--- src/rtl/regfile_pkg.sv ---
// Shared widths, requester indices and write-back payload type for the register-file write-back controller.
package regfile_pkg;

   localparam int unsigned DATA_W = 32;
   localparam int unsigned ADDR_W = 5;
   localparam int unsigned NREGS  = 1 << ADDR_W;

   localparam logic REQ_MEM = 1'b0;
   localparam logic REQ_ALU = 1'b1;

   typedef struct packed {
      logic [ADDR_W-1:0] rd;
      logic [DATA_W-1:0] data;
   } wb_req_t;

   // One-hot decode of a register address into a scoreboard-wide vector.
   function automatic logic [NREGS-1:0] reg_onehot(input logic [ADDR_W-1:0] a);
      reg_onehot = NREGS'(1) << a;
   endfunction

endpackage

--- src/rtl/wb_hold_slot.sv ---
// One-entry write-back holding register; reloads on the same edge it drains so a
// continuously granted requester sustains one write per cycle.
module wb_hold_slot
   import regfile_pkg::*;
(
   input  logic    clk,
   input  logic    rst_n,
   input  logic    vld,
   input  wb_req_t req,
   input  logic    grant,
   output logic    rdy,
   output logic    full,
   output wb_req_t held
);

   logic    full_q;
   wb_req_t held_q;
   logic    take_c;

   // Ready is forced low while reset is asserted so nothing is accepted mid-reset.
   always_comb begin
      rdy    = rst_n & (~full_q | grant);
      take_c = vld & rdy;
   end

   always_ff @(posedge clk or negedge rst_n) begin
      if (!rst_n) begin
         full_q <= 1'b0;
         held_q <= '0;
      end else if (take_c) begin
         full_q <= 1'b1;
         held_q <= req;
      end else if (grant) begin
         full_q <= 1'b0;
      end
   end

   assign full = full_q;
   assign held = held_q;

endmodule

--- src/rtl/regfile_wb_ctrl.sv ---
// Register-file write-back controller: arbitrates ALU/MEM slots onto the single write port
// and tracks pending writes for issue-stage RAW/WAW stalls. Macro WB_ARB_RR_EN selects round-robin.
module regfile_wb_ctrl
   import regfile_pkg::*;
(
   input  logic              CLK,
   input  logic              reset,
   input  logic              alu_vld,
   input  logic [ADDR_W-1:0] alu_rd,
   input  logic [DATA_W-1:0] alu_data,
   output logic              alu_rdy,
   input  logic              mem_vld,
   input  logic [ADDR_W-1:0] mem_rd,
   input  logic [DATA_W-1:0] mem_data,
   output logic              mem_rdy,
   output logic              rf_wr,
   output logic [ADDR_W-1:0] rf_rd,
   output logic [DATA_W-1:0] rf_din,
   input  logic              iss_vld,
   input  logic [ADDR_W-1:0] iss_rd,
   input  logic [ADDR_W-1:0] chk_rs1,
   input  logic [ADDR_W-1:0] chk_rs2,
   output logic              stall,
   output logic [NREGS-1:0]  busy_mask
);

   wb_req_t          alu_req, mem_req, alu_held, mem_held;
   logic             alu_full, mem_full;
   logic             alu_gnt, mem_gnt;
   logic             prio_mem;
   logic [NREGS-1:0] busy_q, busy_nxt, set_vec, clr_vec;

   assign alu_req = '{rd: alu_rd, data: alu_data};
   assign mem_req = '{rd: mem_rd, data: mem_data};

   wb_hold_slot u_mem_slot (
      .clk   (CLK),
      .rst_n (reset),
      .vld   (mem_vld),
      .req   (mem_req),
      .grant (mem_gnt),
      .rdy   (mem_rdy),
      .full  (mem_full),
      .held  (mem_held)
   );

   wb_hold_slot u_alu_slot (
      .clk   (CLK),
      .rst_n (reset),
      .vld   (alu_vld),
      .req   (alu_req),
      .grant (alu_gnt),
      .rdy   (alu_rdy),
      .full  (alu_full),
      .held  (alu_held)
   );

`ifdef WB_ARB_RR_EN
   logic last_q;

   // Pointer holds the last granted requester; reset value lets MEM win the first tie.
   always_ff @(posedge CLK or negedge reset) begin
      if (!reset) begin
         last_q <= REQ_ALU;
      end else if (mem_gnt) begin
         last_q <= REQ_MEM;
      end else if (alu_gnt) begin
         last_q <= REQ_ALU;
      end
   end

   assign prio_mem = (last_q == REQ_ALU);
`else
   assign prio_mem = 1'b1;
`endif

   // Only the tie between two full slots consults the priority bit.
   always_comb begin
      mem_gnt = mem_full & (~alu_full | prio_mem);
      alu_gnt = alu_full & ~mem_gnt;
   end

   always_comb begin
      rf_wr  = 1'b0;
      rf_rd  = '0;
      rf_din = '0;
      if (mem_gnt) begin
         rf_wr  = (mem_held.rd != '0);
         rf_rd  = mem_held.rd;
         rf_din = mem_held.data;
      end else if (alu_gnt) begin
         rf_wr  = (alu_held.rd != '0);
         rf_rd  = alu_held.rd;
         rf_din = alu_held.data;
      end
   end

   // Scoreboard: set on a non-stalled issue, clear on a real write; set overrides clear.
   always_comb begin
      stall    = iss_vld & (busy_q[chk_rs1] | busy_q[chk_rs2] | busy_q[iss_rd]);
      set_vec  = '0;
      clr_vec  = '0;
      if (iss_vld && !stall && (iss_rd != '0)) begin
         set_vec = reg_onehot(iss_rd);
      end
      if (rf_wr) begin
         clr_vec = reg_onehot(rf_rd);
      end
      busy_nxt    = (busy_q & ~clr_vec) | set_vec;
      busy_nxt[0] = 1'b0;
   end

   always_ff @(posedge CLK or negedge reset) begin
      if (!reset) begin
         busy_q <= '0;
      end else begin
         busy_q <= busy_nxt;
      end
   end

   assign busy_mask = busy_q;

endmodule

--- config.mk ---
export PLATFORM = asap7
export DESIGN_NAME = regfile_wb_ctrl
export DESIGN_NICKNAME = d
export VERILOG_FILES = /design/src/rtl/regfile_pkg.sv /design/src/rtl/wb_hold_slot.sv /design/src/rtl/regfile_wb_ctrl.sv
export SDC_FILE = /design/constraint.sdc
export NUM_CORES = 1
export LEC_CHECK = 0
export BUFFER_PORTS_ARGS = -buffer_cell BUFx2_ASAP7_75t_R
export CORE_MARGIN = 1
export CORE_UTILIZATION = 30
export CORNER = WC
export CTS_CLUSTER_SIZE = 8
export DETAILED_ROUTE_END_ITERATION = 10
export SYNTH_ARGS = -nofsm -noshare
export SYNTH_HDL_FRONTEND = slang
export SYNTH_SLANG_ARGS = --single-unit
--- constraint.sdc ---
# times in ps, capacitances in fF
create_clock -name CLK -period 780 [get_ports CLK]
set_input_delay 117 -clock CLK [delete_from_list [all_inputs] [get_ports CLK]]
set_output_delay 117 -clock CLK [all_outputs]
set_load 3 [all_outputs]
# Word-level counts from Yosys, hierarchy flattened
# Cells that the tools add are included.
totals:
  reg_bits: 107
  in_bits: 94
  out_inout_bits: 73
  word_cells: 49
classes:
  n_lt_le_gt_ge: 3
  shift: 2
  muxes: 17
  bitwise_logic: 13
  reduce_logical: 7
op_table:
  columns: ["operator", "n"]
  rows:
  - ["$mux W32", 4]
  - ["$shl A1 B5 Y32 const A", 2]
  - ["$and A32 B32 Y32", 1]
  - ["$not A32 Y32", 1]
  - ["$or A32 B32 Y32", 1]
  - ["$lt A5 B6 Y1 const B", 3]
  - ["$bmux W1 S5", 3]
  - ["$reduce_bool A5 Y1", 3]
  - ["$mux W5", 2]
  - ["$mux W1", 8]
  - ["$and A1 B1 Y1", 5]
  - ["$or A1 B1 Y1", 3]
  - ["$logic_and A1 B1 Y1", 2]
  - ["$not A1 Y1", 2]
  - ["$reduce_bool A2 Y1", 1]
  - ["$logic_not A1 Y1", 1]

# Depth between registers and ports, before layout
# Gate-level depths: netlist of run 1.
logic_depth:
  word_depth: 10
  mapped_depth: 11

# Modules after synthesis
# Synthesis of run 1 repeated with hierarchy kept, for this count alone.
unflattened:
  hier_cells: 777
  hier_area_um2: 100.500
modules_own_cells:
  columns: ["module", "n_inst", "cells_each", "area_per_inst_um2"]
  rows:
  - ["regfile_wb_ctrl", 1, 451, 50.520]
  - ["wb_hold_slot", 2, 163, 24.990]

# Least setup slack after synthesis of run 1
# No wires, ideal clock.
synth_path:
  path_kind: "input-to-output"
  from: "in iss_rd[0]"
  to: "out stall"
  arrival_ps: 492.1
  t_required_ps: 663.0
  path_slack_ps: 170.9
  cell_stages: 9
  n_path_buf: 3
  cell_sequence: "BUFx6f BUFx12f OA211x2 OR4x1 OA211x2 OR3x1 AOI22x1 BUFx3 AOI21x1"
synth_via:
  elab_chain_cells: 4
synth_lines:
  columns: ["element", "line_no", "rtl"]
  rows:
  - ["start: declaration", "regfile_wb_ctrl.sv:20", "input logic [ADDR_W-1:0] iss_rd,"]
  - ["$bmux W1 S5", "regfile_wb_ctrl.sv:100", "stall = iss_vld & (busy_q[chk_rs1] | busy_q[chk_rs2] | busy_q[iss_rd]);"]
  - ["$mux W1 (not written as such)", "regfile_wb_ctrl.sv:100", null]
  - ["$or A1 B1 Y1", "regfile_wb_ctrl.sv:100", null]
  - ["$and A1 B1 Y1", "regfile_wb_ctrl.sv:100", null]
  - ["end: declaration", "regfile_wb_ctrl.sv:23", "output logic stall,"]
# No other way between the ends. The select of a mux whose other input is x is not followed.

# Final worst setup path of run 1
# Same ends and word-level chain as after synthesis.

==> results of run 1 <==
logic make-up after synthesis:
group / after synthesis / share of synthesized area [%]
flops: 107 / 43.70
buf+inv: 116 / 8.106
other cells: 2 / 0.09425
compound gates: 214 / 25.10
simple gates: 238 / 23.00
final timing paths:
check | from | endpoint | slack (ps) | cells past startpoint
min in group CLK | mem_rd[1] | u_mem_slot.held[33] | 40 | 2
worst max register to register | busy_mask[9] | busy_mask[10] | 206 | 8
worst min register to register | busy_mask[1] | busy_mask[1] | 107 | 2
worst max-delay path | iss_rd[0] | stall | 74 | 9
worst min-delay path | reset | u_alu_slot.held[9] | 28 | 1
max in group asynchronous | reset | u_mem_slot.held[25] | 563 | 2
power breakdown:
group | switching, mW | internal, mW | leakage (nW)
logic | 0.0596 | 0.0472 | 762
clock network | 0.0432 | 0.0244 | 27.0
registers | 0.0188 | 0.120 | 238
worst max-delay path: cells and delay by family:
| family | cells | cell delay [ps] |
|---|---|---|
| buf+inv | 3 | 210 |
| compound gates | 3 | 106 |
| simple gates | 3 | 149 |
cells in the final DEF (no fill, tap or decap), types with 2 or more instances in the layout:
| master | instances |
|---|---|
| TIEHIx1 | 107 |
| OR4x1 | 5 |
| BUFx4 | 9 |
| DFFASRHQNx1 | 107 |
| AOI221x1 | 2 |
| BUFx2 | 168 |
| AO32x1 | 18 |
| AOI21x1 | 17 |
| BUFx5 | 5 |
| OAI22x1 | 31 |
| AND4x1 | 14 |
| BUFx3 | 2 |
| AND2x2 | 12 |
| OR3x1 | 13 |
| OA21x2 | 12 |
| AND5x1 | 2 |
| NOR2x1 | 82 |
| NAND2x1 | 60 |
| AND3x1 | 46 |
| INVx1 | 51 |
| OA211x2 | 29 |
| OR5x1 | 2 |
| INVx3 | 2 |
| AO21x1 | 96 |
| OA22x2 | 5 |
state kept, by name (all words and copies together), names as in the netlist:
register	count
u_mem_slot.full	1
busy_mask	31
u_alu_slot.full	1
u_alu_slot.held	37
u_mem_slot.held	37
through the flow:
stage	util, %	hold WS [ps]	setup WS, ps
3_5_place_dp	35.96	107.4	63.53
2_1_floorplan	-	88.75	170.9
3_3_place_gp	35.96	106.5	68.61
4_1_cts	36.56	24.02	80.93
5_1_grt	36.56	22.81	60.76
6_report	36.56	28.37	74.44
per-layer routing:
| layer | up-vias | wire [µm] | part of all wire (%) | global-route usage [%] |
|---|---|---|---|---|
| M1 | 2698 | - | - | - |
| M2 | 4056 | 1009 | 41 | 19.21 |
| M3 | 563 | 1074 | 44 | 13.54 |
| M4 | 52 | 324 | 13 | 3.307 |
| M5 | 0 | 49 | 2.0 | 1.716 |
| M6 | 0 | 0 | 0 | 0 |
| M7 | - | 0 | 0 | 0 |
area by class of cell:
| type | count | area, µm² | share of cell area, % |
|---|---|---|---|
| Multi-Input combinational cell | 452 | 44.64 | 40.27 |
| Sequential cell | 107 | 40.56 | 36.59 |
| Timing Repair Buffer | 175 | 13.08 | 11.80 |
| Tie cell | 108 | 4.724 | 4.261 |
| Tap cell | 128 | 3.732 | 3.367 |
| Inverter | 52 | 2.304 | 2.078 |
| Clock buffer | 11 | 1.196 | 1.078 |
| Clock inverter | 4 | 0.6269 | 0.5655 |
==> results.md, run 1 <==
- CP Capture Type: output pin
- Worst path max stage delay: about 86 ps
- Max clock buf depth: 2
- Routed length per instance: 2.368 µm
- Port Buffers: 165
- #FFs+latches synth: 107
- Area Growth Syn to Fin: 19.45%
- Slowest stage cell, crit path: INVx1
- Fin. Hold Viols: 0
- Most area-hungry cell type in the Yosys netlist: DFFASRHQNx1
- Layout cell share with drive strength beyond 1: between 20% and 30%
- Setup CP Type: in -> out
- Worst slew pin tran: 214.1 ps
- Overall Power: ~0.31 mW
- Max_cap viols: 0
- Final GP Congestion: 0.5788
- Post-synth top area share: between 40% and 50%
- Total GRT Usage: 7.660%
- Die area: approximately 380 µm²
- Placed Area: 109.0 µm²
- Cell Area, Synth: 92.82 µm²
- CTS Hold Buffers Added: 0
- Total gr overflow: 0
- Setup TNS: 0 ps
- First-pass GRT wire length: 3704 µm
- CTS tree: built
- Post-synth ARST share: 100.0%
- Final setup viols: 0
- Core area: 303.3 µm²
- ANT nets after route: 0
- DR vias: 7369
- CTS sink count: 107
- Headroom to the max-slew limit: 33.11%
- Placed insts: a little over 1k
- Hpwl dp: 1818 µm
- Avg Cell Area, Syn: roughly 0.14 µm²
- Final cell count without fillers: 1037
- Root cell of the clock tree: BUFx4
- Hold Path Class: in -> async
- CTS Buf Count: 9
- Syn Inst Count: 677
- Vias in the first global route: 6419
- Vias/cell: slightly above 7
- Ports: 167
- Die X: approximately 20 µm
- Largest net degree at the start of global routing: 69
- Max Slew Vio Count: 0
- Number of DRC markers in iteration 0: 232
- Worst-path clk slew: 45 ps
- DR DRC count: 0
- Status: completed
- Final net count: roughly 1000
- Largest cells by area after synthesis: DFFASRHQNx1, AO21x1, NOR2x1
- Post-synth top cells: DFFASRHQNx1, AO21x1, NOR2x1
- Num rows: 64
- H-tree levels: 3
- RSZ-0062 raised after global routing: false
- Ant diodes: 0
- Netlist cell types: 32
- Ys Warns: 1
- Worst-skew pair later-pin latency: around 100 ps
- Setup Fix Bufs, Post-CTS: 0
- Req. time, crit path: 663 ps
- Final min period: approximately 710 ps
- Sequential area share after synthesis: 43.70%
- CP max FO: 26
- Static leakage: 1027 nW
- Peak VDD IR: between 0.8 and 0.9 mV
- Prevailing post-synth register cell: DFFASRHQNx1
- Most used cell, CP: BUFx2
- Most frequent cell after synthesis: DFFASRHQNx1
- Final wirelength: 2456 µm
- Critical-path cell list: BUFx2 > INVx1 > AND3x1 > OR4x1 > OA211x2 > OR3x1 > AOI22x1 > AOI21x1 > BUFx2
- Fmax: 1417 MHz
- CP Launch Type: primary input
- Worst Skew: 8.441 ps
- Starting Density: 30.61%
- DRT Pass-1 Iters: 4
- Design area: about 110 µm²
- Pwr/cell area: 2830 nW/µm²
- Crit path arrival time: 589 ps
- Fillcell total: ~1.5k
- Post-CTS resize count: 0
- Chip height: 19.59 µm
- Fin crit share: 90.46%
Note: power is estimated with default switching activity, not from simulation.
==> inputs of run 2 (changes only) <==
--- a/config.mk
+++ b/config.mk
@@ -5,6 +5,7 @@
 export SDC_FILE = /design/constraint.sdc
 export NUM_CORES = 1
 export LEC_CHECK = 0
+export ABC_AREA = 1
 export BUFFER_PORTS_ARGS = -buffer_cell BUFx2_ASAP7_75t_R
 export CORE_MARGIN = 1
 export CORE_UTILIZATION = 30
==> run 2 against run 1 <==
  * Setup slack improved by 9.3 ps
  * Area after synthesis increased by 9.9%
  * Routed wire length grew 12%
  * Synthesized cell count grew 16%
  * Clock skew rose by 0.37 ps
  * Clock-buffer cell count fell by 2
  * Global-route usage rose by 0.30 points
  * Flip-flop and latch count unchanged
  * Sequential share of layout area fell by 2.5 points
  * Largest cell class unchanged
  * Largest power group is now combinational logic
  * Highest routed layer unchanged
==> results.md, run 2 <==
- Fin. Hold Viols: 0 (unchanged)
- Worst-path clk slew: 54 ps (+10 ps)
- Most frequent cell after synthesis: AO21x1
- H-tree levels: 3 (unchanged)
- Reg2reg setup slack: 185 ps (-21 ps)
- Sequential area share after synthesis: 39.78% (-3.9 points)
- CP Capture Type: output pin
- Setup CP Type: reg -> out
- ANT nets after route: 0 (unchanged)
- Largest net degree at the start of global routing: 57 (-17%)
- Max_cap viols: 0 (unchanged)
- Ys Warns: 1 (unchanged)
- Number of DRC markers in iteration 0: 212 (-8.6%)
- Xor/xnor share of the synthesized area: 0% (unchanged)
- Final min period: 696.3 ps (-9.293 ps)
- Hpwl dp: 2037 µm (+12%)
- Setup TNS: 0 ps (unchanged)
- #FFs+latches synth: 107 (unchanged)
- Netlist cell types: 32 (unchanged)
- Compound-Gate Fraction of Synth Area: 29.27% (+4.2 points)
- Post-synth top area share: 39.78% (-3.9 points)
- CTS sink count: 107 (unchanged)
- Simple-Gate Fraction of Synth Area: 18.26% (-4.7 points)
- Total gr overflow: 0 (unchanged)
- Worst slew pin tran: 267.3 ps (+53.29 ps)
- Final setup viols: 0 (unchanged)
- CTS tree: built
- Starting Density: 30.70% (+0.097 points)
- Pwr/cell area: 3189 nW/µm² (+13%)
- CP Launch Type: flop
- Fin crit share: 89.26% (-1.2 points)
- Crit path arrival time: 579 ps (-9 ps)
- Post-synth top cells: AO21x1, DFFASRHQNx1, INVx1
- Req. time, crit path: 663 ps (about the same)
- First-pass GRT wire length: 4134 µm (+12%)
- Port Buffers: 165 (unchanged)
- Worst Skew: 8.813 ps (+0.3717 ps)
- Die area: 417.6 µm² (+8.8%)
- Static leakage: 1058 nW (+3.0%)
- Most common cell after layout, fill and taps aside: BUFx2
- CTS Hold Buffers Added: 0 (unchanged)
- Root cell of the clock tree: BUFx4
- Prevailing post-synth register cell: DFFASRHQNx1
- Most frequent cells in the layout: BUFx2, AO21x1, DFFASRHQNx1, TIEHIx1, INVx1
- Max clock buf depth: 2 (unchanged)
- Post-synth ARST share: 100.0% (unchanged)
- DR vias: 8134 (+10%)
- DR DRC count: 0 (unchanged)
- Routed length per instance: 2.410 µm (+1.8%)
- Most area-hungry cell type in the Yosys netlist: DFFASRHQNx1
- Fmax: 1436 MHz (+1.3%)
- Setup Fix Bufs, Post-CTS: 0 (unchanged)
- Syn Inst Count: 782 (+16%)
- Final wirelength: 2762 µm (+12%)
- Num rows: 67 (+4.7%)
- Adder-cell share of the synthesized area: 0% (unchanged)
- Placed Area: 116.7 µm² (+7.0%)
- Die X: 20.44 µm (+4.3%)
- Vias in the first global route: 7321 (+14%)
- Fillcell total: 1681 (+8.7%)
- Largest cells by area after synthesis: DFFASRHQNx1, AO21x1, OAI21x1
- Main combinational cell family by area after synthesis: compound AO/OA/AOI/OAI gates
- Hold Path Class: in -> async
- Status: completed
- CP max FO: 36 (+38%)
- Core area: 332.1 µm² (+9.5%)
- Area Growth Syn to Fin: 16.67%
- Final net count: 1102 (+10%)
- Max Slew Vio Count: 0 (unchanged)
- Ant diodes: 0 (unchanged)
- RSZ-0062 raised after global routing: false
- Design area: 119.0 µm² (+7.3%)
- Cell Area, Synth: 102.0 µm² (+9.9%)
- Worst hold slack: 7.822 ps (-20.55 ps)
- Headroom to the max-slew limit: 16.46% (-17 points)
- Peak VDD IR: 0.8248 mV (+1.8%)
- Vias/cell: 7.098 (-0.12%)
- Worst-skew pair later-pin latency: 102 ps (+2 ps)
- Chip height: 20.44 µm (+4.3%)
- Layout cell share with drive strength beyond 1: 25.40% (-2.2 points)
- Ports: 167 (unchanged)
- Post-CTS resize count: 0 (unchanged)
- Final GP Congestion: 0.5884 (+1.7%)
- Total GRT Usage: 7.965% (+0.30 points)
- CTS Buf Count: 9 (unchanged)
- Avg Cell Area, Syn: 0.1304 µm² (-4.9%)
- DRT Pass-1 Iters: 4 (unchanged)
run 2: cell count changes in the layout (fill, tap and decap cells not counted), sizes merged, moves of 6 or more:
cell   change
NOR2      -60
NAND2     -20
OAI21     +74
AO32      -18
OAI22     -30
OA211     -29
OR5       +20
AND3      +36
AND4      -14
AO21      +18
INV       +76
OA21       +6
AO22      +35
AOI21     +16
run 2: logic make-up (layout without fill, tap and decap cells):
group | Yosys count | after routing
AO/OA/AOI/OAI | 280 | 280
buffers and inverters | 194 | 318
flip-flops | 107 | 107
AND/OR/NAND/NOR | 199 | 199
other | 2 | 108
run 2: cell type report:
class,count,area (µm²),area share (%)
Multi-Input combinational cell,479,48.46,40.74
Sequential cell,107,40.56,34.09
Timing Repair Buffer,175,12.87,10.82
Inverter,128,6.182,5.196
Tie cell,108,4.724,3.971
Tap cell,134,3.907,3.284
Clock inverter,6,1.341,1.127
Clock buffer,9,0.9185,0.7721
run 2: final timing paths:
check | startpoint | to | cells past startpoint
setup / recovery | u_mem_slot.full | rf_rd[4] | 4
hold / removal | reset | u_alu_slot.held[21] | 1
setup reg to reg | u_mem_slot.full | busy_mask[13] | 9
hold reg to reg | u_alu_slot.full | u_alu_slot.full | 1
max in group asynchronous | reset | busy_mask[29] | 3
min in group CLK | alu_rd[3] | u_alu_slot.held[35] | 2
run 2: report_power, final:
| group | total (mW) | leakage [nW] | internal [mW] | switching [mW] |
|---|---|---|---|---|
| clock network | 0.0703 | 27.1 | 0.0216 | 0.0486 |
| registers | 0.152 | 258 | 0.136 | 0.0164 |
| logic | 0.157 | 773 | 0.0606 | 0.0955 |
run 2: critical path, stage by stage, from the launching register on:
cell and delay (ps):
DFFASRHQNx1 127, INVx1 69, NOR2x2 95, AO22x1 116
BUFx2 65
run 2: metal layers:
metal	GRT usage [%]	vias to the layer above	wire length, µm
M4	3.057	73	340
M1	-	2982	-
M6	0	0	0
M5	1.919	0	96
M3	14.98	572	1271
M7	0	-	0
M2	19.16	4507	1054
run 2: per-stage QoR:
step / setup WS (ps) / total power [mW] / instances / util [%]
final: 83.73 / 0.3794 / 1146 / 35.82
after global routing: 44.62 / 0.3929 / 1146 / 35.82
after CTS: 72.67 / 0.3803 / 1146 / 35.82
after detailed placement: 126.0 / 0.3126 / 1131 / 35.14
after global placement: 125.5 / 0.3112 / 1131 / 35.14
after floorplan: 296.5 / 0.2721 / 888 / -
==> inputs of run 3 (changes only) <==
--- a/config.mk
+++ b/config.mk
@@ -12,6 +12,7 @@
 export CORNER = WC
 export CTS_CLUSTER_SIZE = 8
 export DETAILED_ROUTE_END_ITERATION = 10
+export MAX_ROUTING_LAYER = M5
 export SYNTH_ARGS = -nofsm -noshare
 export SYNTH_HDL_FRONTEND = slang
 export SYNTH_SLANG_ARGS = --single-unit
==> run 3 against run 2 <==
  * Flip-flop and latch count is the same
  * Clock-buffer cell count increased by 1
  * Hold slack gained 4.3 ps
  * Maximum frequency fell by 0.79%
  * Final cell count hardly changed
  * Critical endpoint is now rf_rd[3]
  * Highest routed layer unchanged
==> results.md, run 3 (synthesized netlist as in run 2, its figures left out) <==
- Final GP Congestion: 0.6410 (+8.9%)
- Vias in the first global route: 7494 (+2.4%)
- CP Launch Type: flop
- Chip height: 20.44 µm (unchanged)
- Status: completed
- Final cell count without fillers: 1147 (+0.087%)
- Setup Fix Bufs, Post-CTS: 0 (unchanged)
- Die area: 417.6 µm² (unchanged)
- Final min period: 701.8 ps (+5.541 ps)
- H-tree levels: 3 (unchanged)
- CTS sink count: 107 (unchanged)
- Die X: 20.44 µm (unchanged)
- Worst-skew pair later-pin latency: 102 ps (about the same)
- Largest net degree at the start of global routing: 61 (+7.0%)
- Headroom to the max-slew limit: 15.56% (-0.90 points)
- CTS Buf Count: 9 (unchanged)
- DR DRC count: 0 (unchanged)
- Placed Area: 116.7 µm² (about the same)
- Design area: 119.1 µm² (+0.15%)
- Hpwl dp: 2041 µm (+0.18%)
- Num rows: 67 (unchanged)
- Final wirelength: 2780 µm (+0.65%)
- Peak VDD IR: 0.9441 mV (+14%)
- Routed length per instance: 2.424 µm (+0.56%)
- Worst setup margin: 78.19 ps (-5.541 ps)
- Core area: 332.1 µm² (unchanged)
- Root cell of the clock tree: BUFx4
- DRT Pass-1 Iters: 4 (unchanged)
- Starting Density: 30.70% (unchanged)
- DR vias: 8142 (+0.098%)
- Util after Layout: 35.87% (+0.053 points)
- Post-CTS resize count: 0 (unchanged)
- WL M4: 291 µm (-14%)
- Reg2reg setup slack: 177 ps (-8 ps)
- Max Slew Vio Count: 0 (unchanged)
- Fillcell total: 1729 (+2.9%)
- CTS Hold Buffers Added: 0 (unchanged)
- M2 WL: 1104 µm (+4.7%)
- Worst Skew: 9.719 ps (+0.9061 ps)
- Max_cap viols: 0 (unchanged)
- DR WL M3: 1306 µm (+2.8%)
- Final setup viols: 0 (unchanged)
- Worst-path clk slew: 57 ps (+2 ps)
- Multi-input gate area: 48.46 µm² (unchanged)
- Vias/cell: 7.099 (about the same)
- Most frequent cells in the layout: BUFx2, AO21x1, DFFASRHQNx1, TIEHIx1, INVx1
- RSZ-0062 raised after global routing: false
- Total GRT Usage: 10.49% (+2.5 points)
- Post-place setup slack: 123.9 ps (-2.113 ps)
- ANT nets after route: 0 (unchanged)
- First-pass GRT wire length: 4180 µm (+1.1%)
- Layout cell share with drive strength beyond 1: 25.47% (+0.074 points)
- Crit path arrival time: 585 ps (+6 ps)
- CP Capture Type: output pin
- Ant diodes: 0 (unchanged)
- Number of DRC markers in iteration 0: 162 (-24%)
- Total gr overflow: 0 (unchanged)
- Ports: 167 (unchanged)
- Final net count: 1102 (unchanged)
- Worst hold slack: 12.14 ps (+4.316 ps)
- Most common cell after layout, fill and taps aside: BUFx2
- Req. time, crit path: 663 ps (about the same)
- Fmax: 1425 MHz (-0.79%)
- Register Area: 40.56 µm² (unchanged)
- Port Buffers: 165 (unchanged)
- Hold Path Class: in -> async
- CP max FO: 36 (unchanged)
- Overall Power: 0.3846 mW (+1.4%)
- Static leakage: 1063 nW (+0.43%)
- Placed insts: 1131 (unchanged)
- Setup CP Type: reg -> out
- Pwr/cell area: 3228 nW/µm² (+1.2%)
- Worst slew pin tran: 270.2 ps (+2.878 ps)
- Fin crit share: 89.98% (+0.71 points)
- Max clock buf depth: 2 (unchanged)
- Fin. Hold Viols: 0 (unchanged)
- Area Growth Syn to Fin: 16.84%
- CTS tree: built
- Setup TNS: 0 ps (unchanged)
[run 3: changes by cell type in the layout (fill, tap and decap cells not counted)]
cell | before | now
BUFx3 | 0 | 2
BUFx8 | 0 | 1
INVx5 | 2 | 1
INVx8 | 1 | 2
BUFx5 | 1 | 0
CKINVDCx6p67 | 2 | 1
CKINVDCx8 | 0 | 1
BUFx2 | 173 | 172
[run 3: report_power, final]
group	leakage [nW]	internal, mW	switching (mW)
clock network	32.0	0.0254	0.0501
logic	773	0.0606	0.0955
registers	258	0.136	0.0165
[run 3: layout make-up]
type	count	area share [%]
Clock buffer	10	0.9178
Tap cell	134	3.279
Inverter	128	5.188
Sequential cell	107	34.04
Clock inverter	6	1.138
Tie cell	108	3.965
Timing Repair Buffer	175	10.79
Multi-Input combinational cell	479	40.68
[run 3: path summary, 6_finish.rpt]
path | to | cells after the start | start
worst max-delay path | rf_rd[3] | 6 | u_mem_slot.full
worst min-delay path | u_mem_slot.held[11] | 1 | reset
worst max register to register | busy_mask[29] | 9 | u_mem_slot.full
worst min register to register | u_alu_slot.full | 1 | u_mem_slot.full
max in group asynchronous | busy_mask[13] | 2 | reset
min in group CLK | u_alu_slot.held[32] | 2 | alu_rd[0]
[run 3: routing by layer]
layer  vias up  share of wire (%)  global-route usage [%]
M1        2983                  -                       -
M2        4565                 40                   19.25
M3         522                 47                   15.74
M4          72                 10                   2.576
M5           0                2.8                   1.791
M6           0                  0                       -
M7           -                  0                       -
[run 3: worst max-delay path, stage by stage (launching register included)]
cell	delay, ps
DFFASRHQNx1	126
INVx1	71
NOR2x2	99
INVx1	59
OA21x2	51
INVx2	28
BUFx2	47
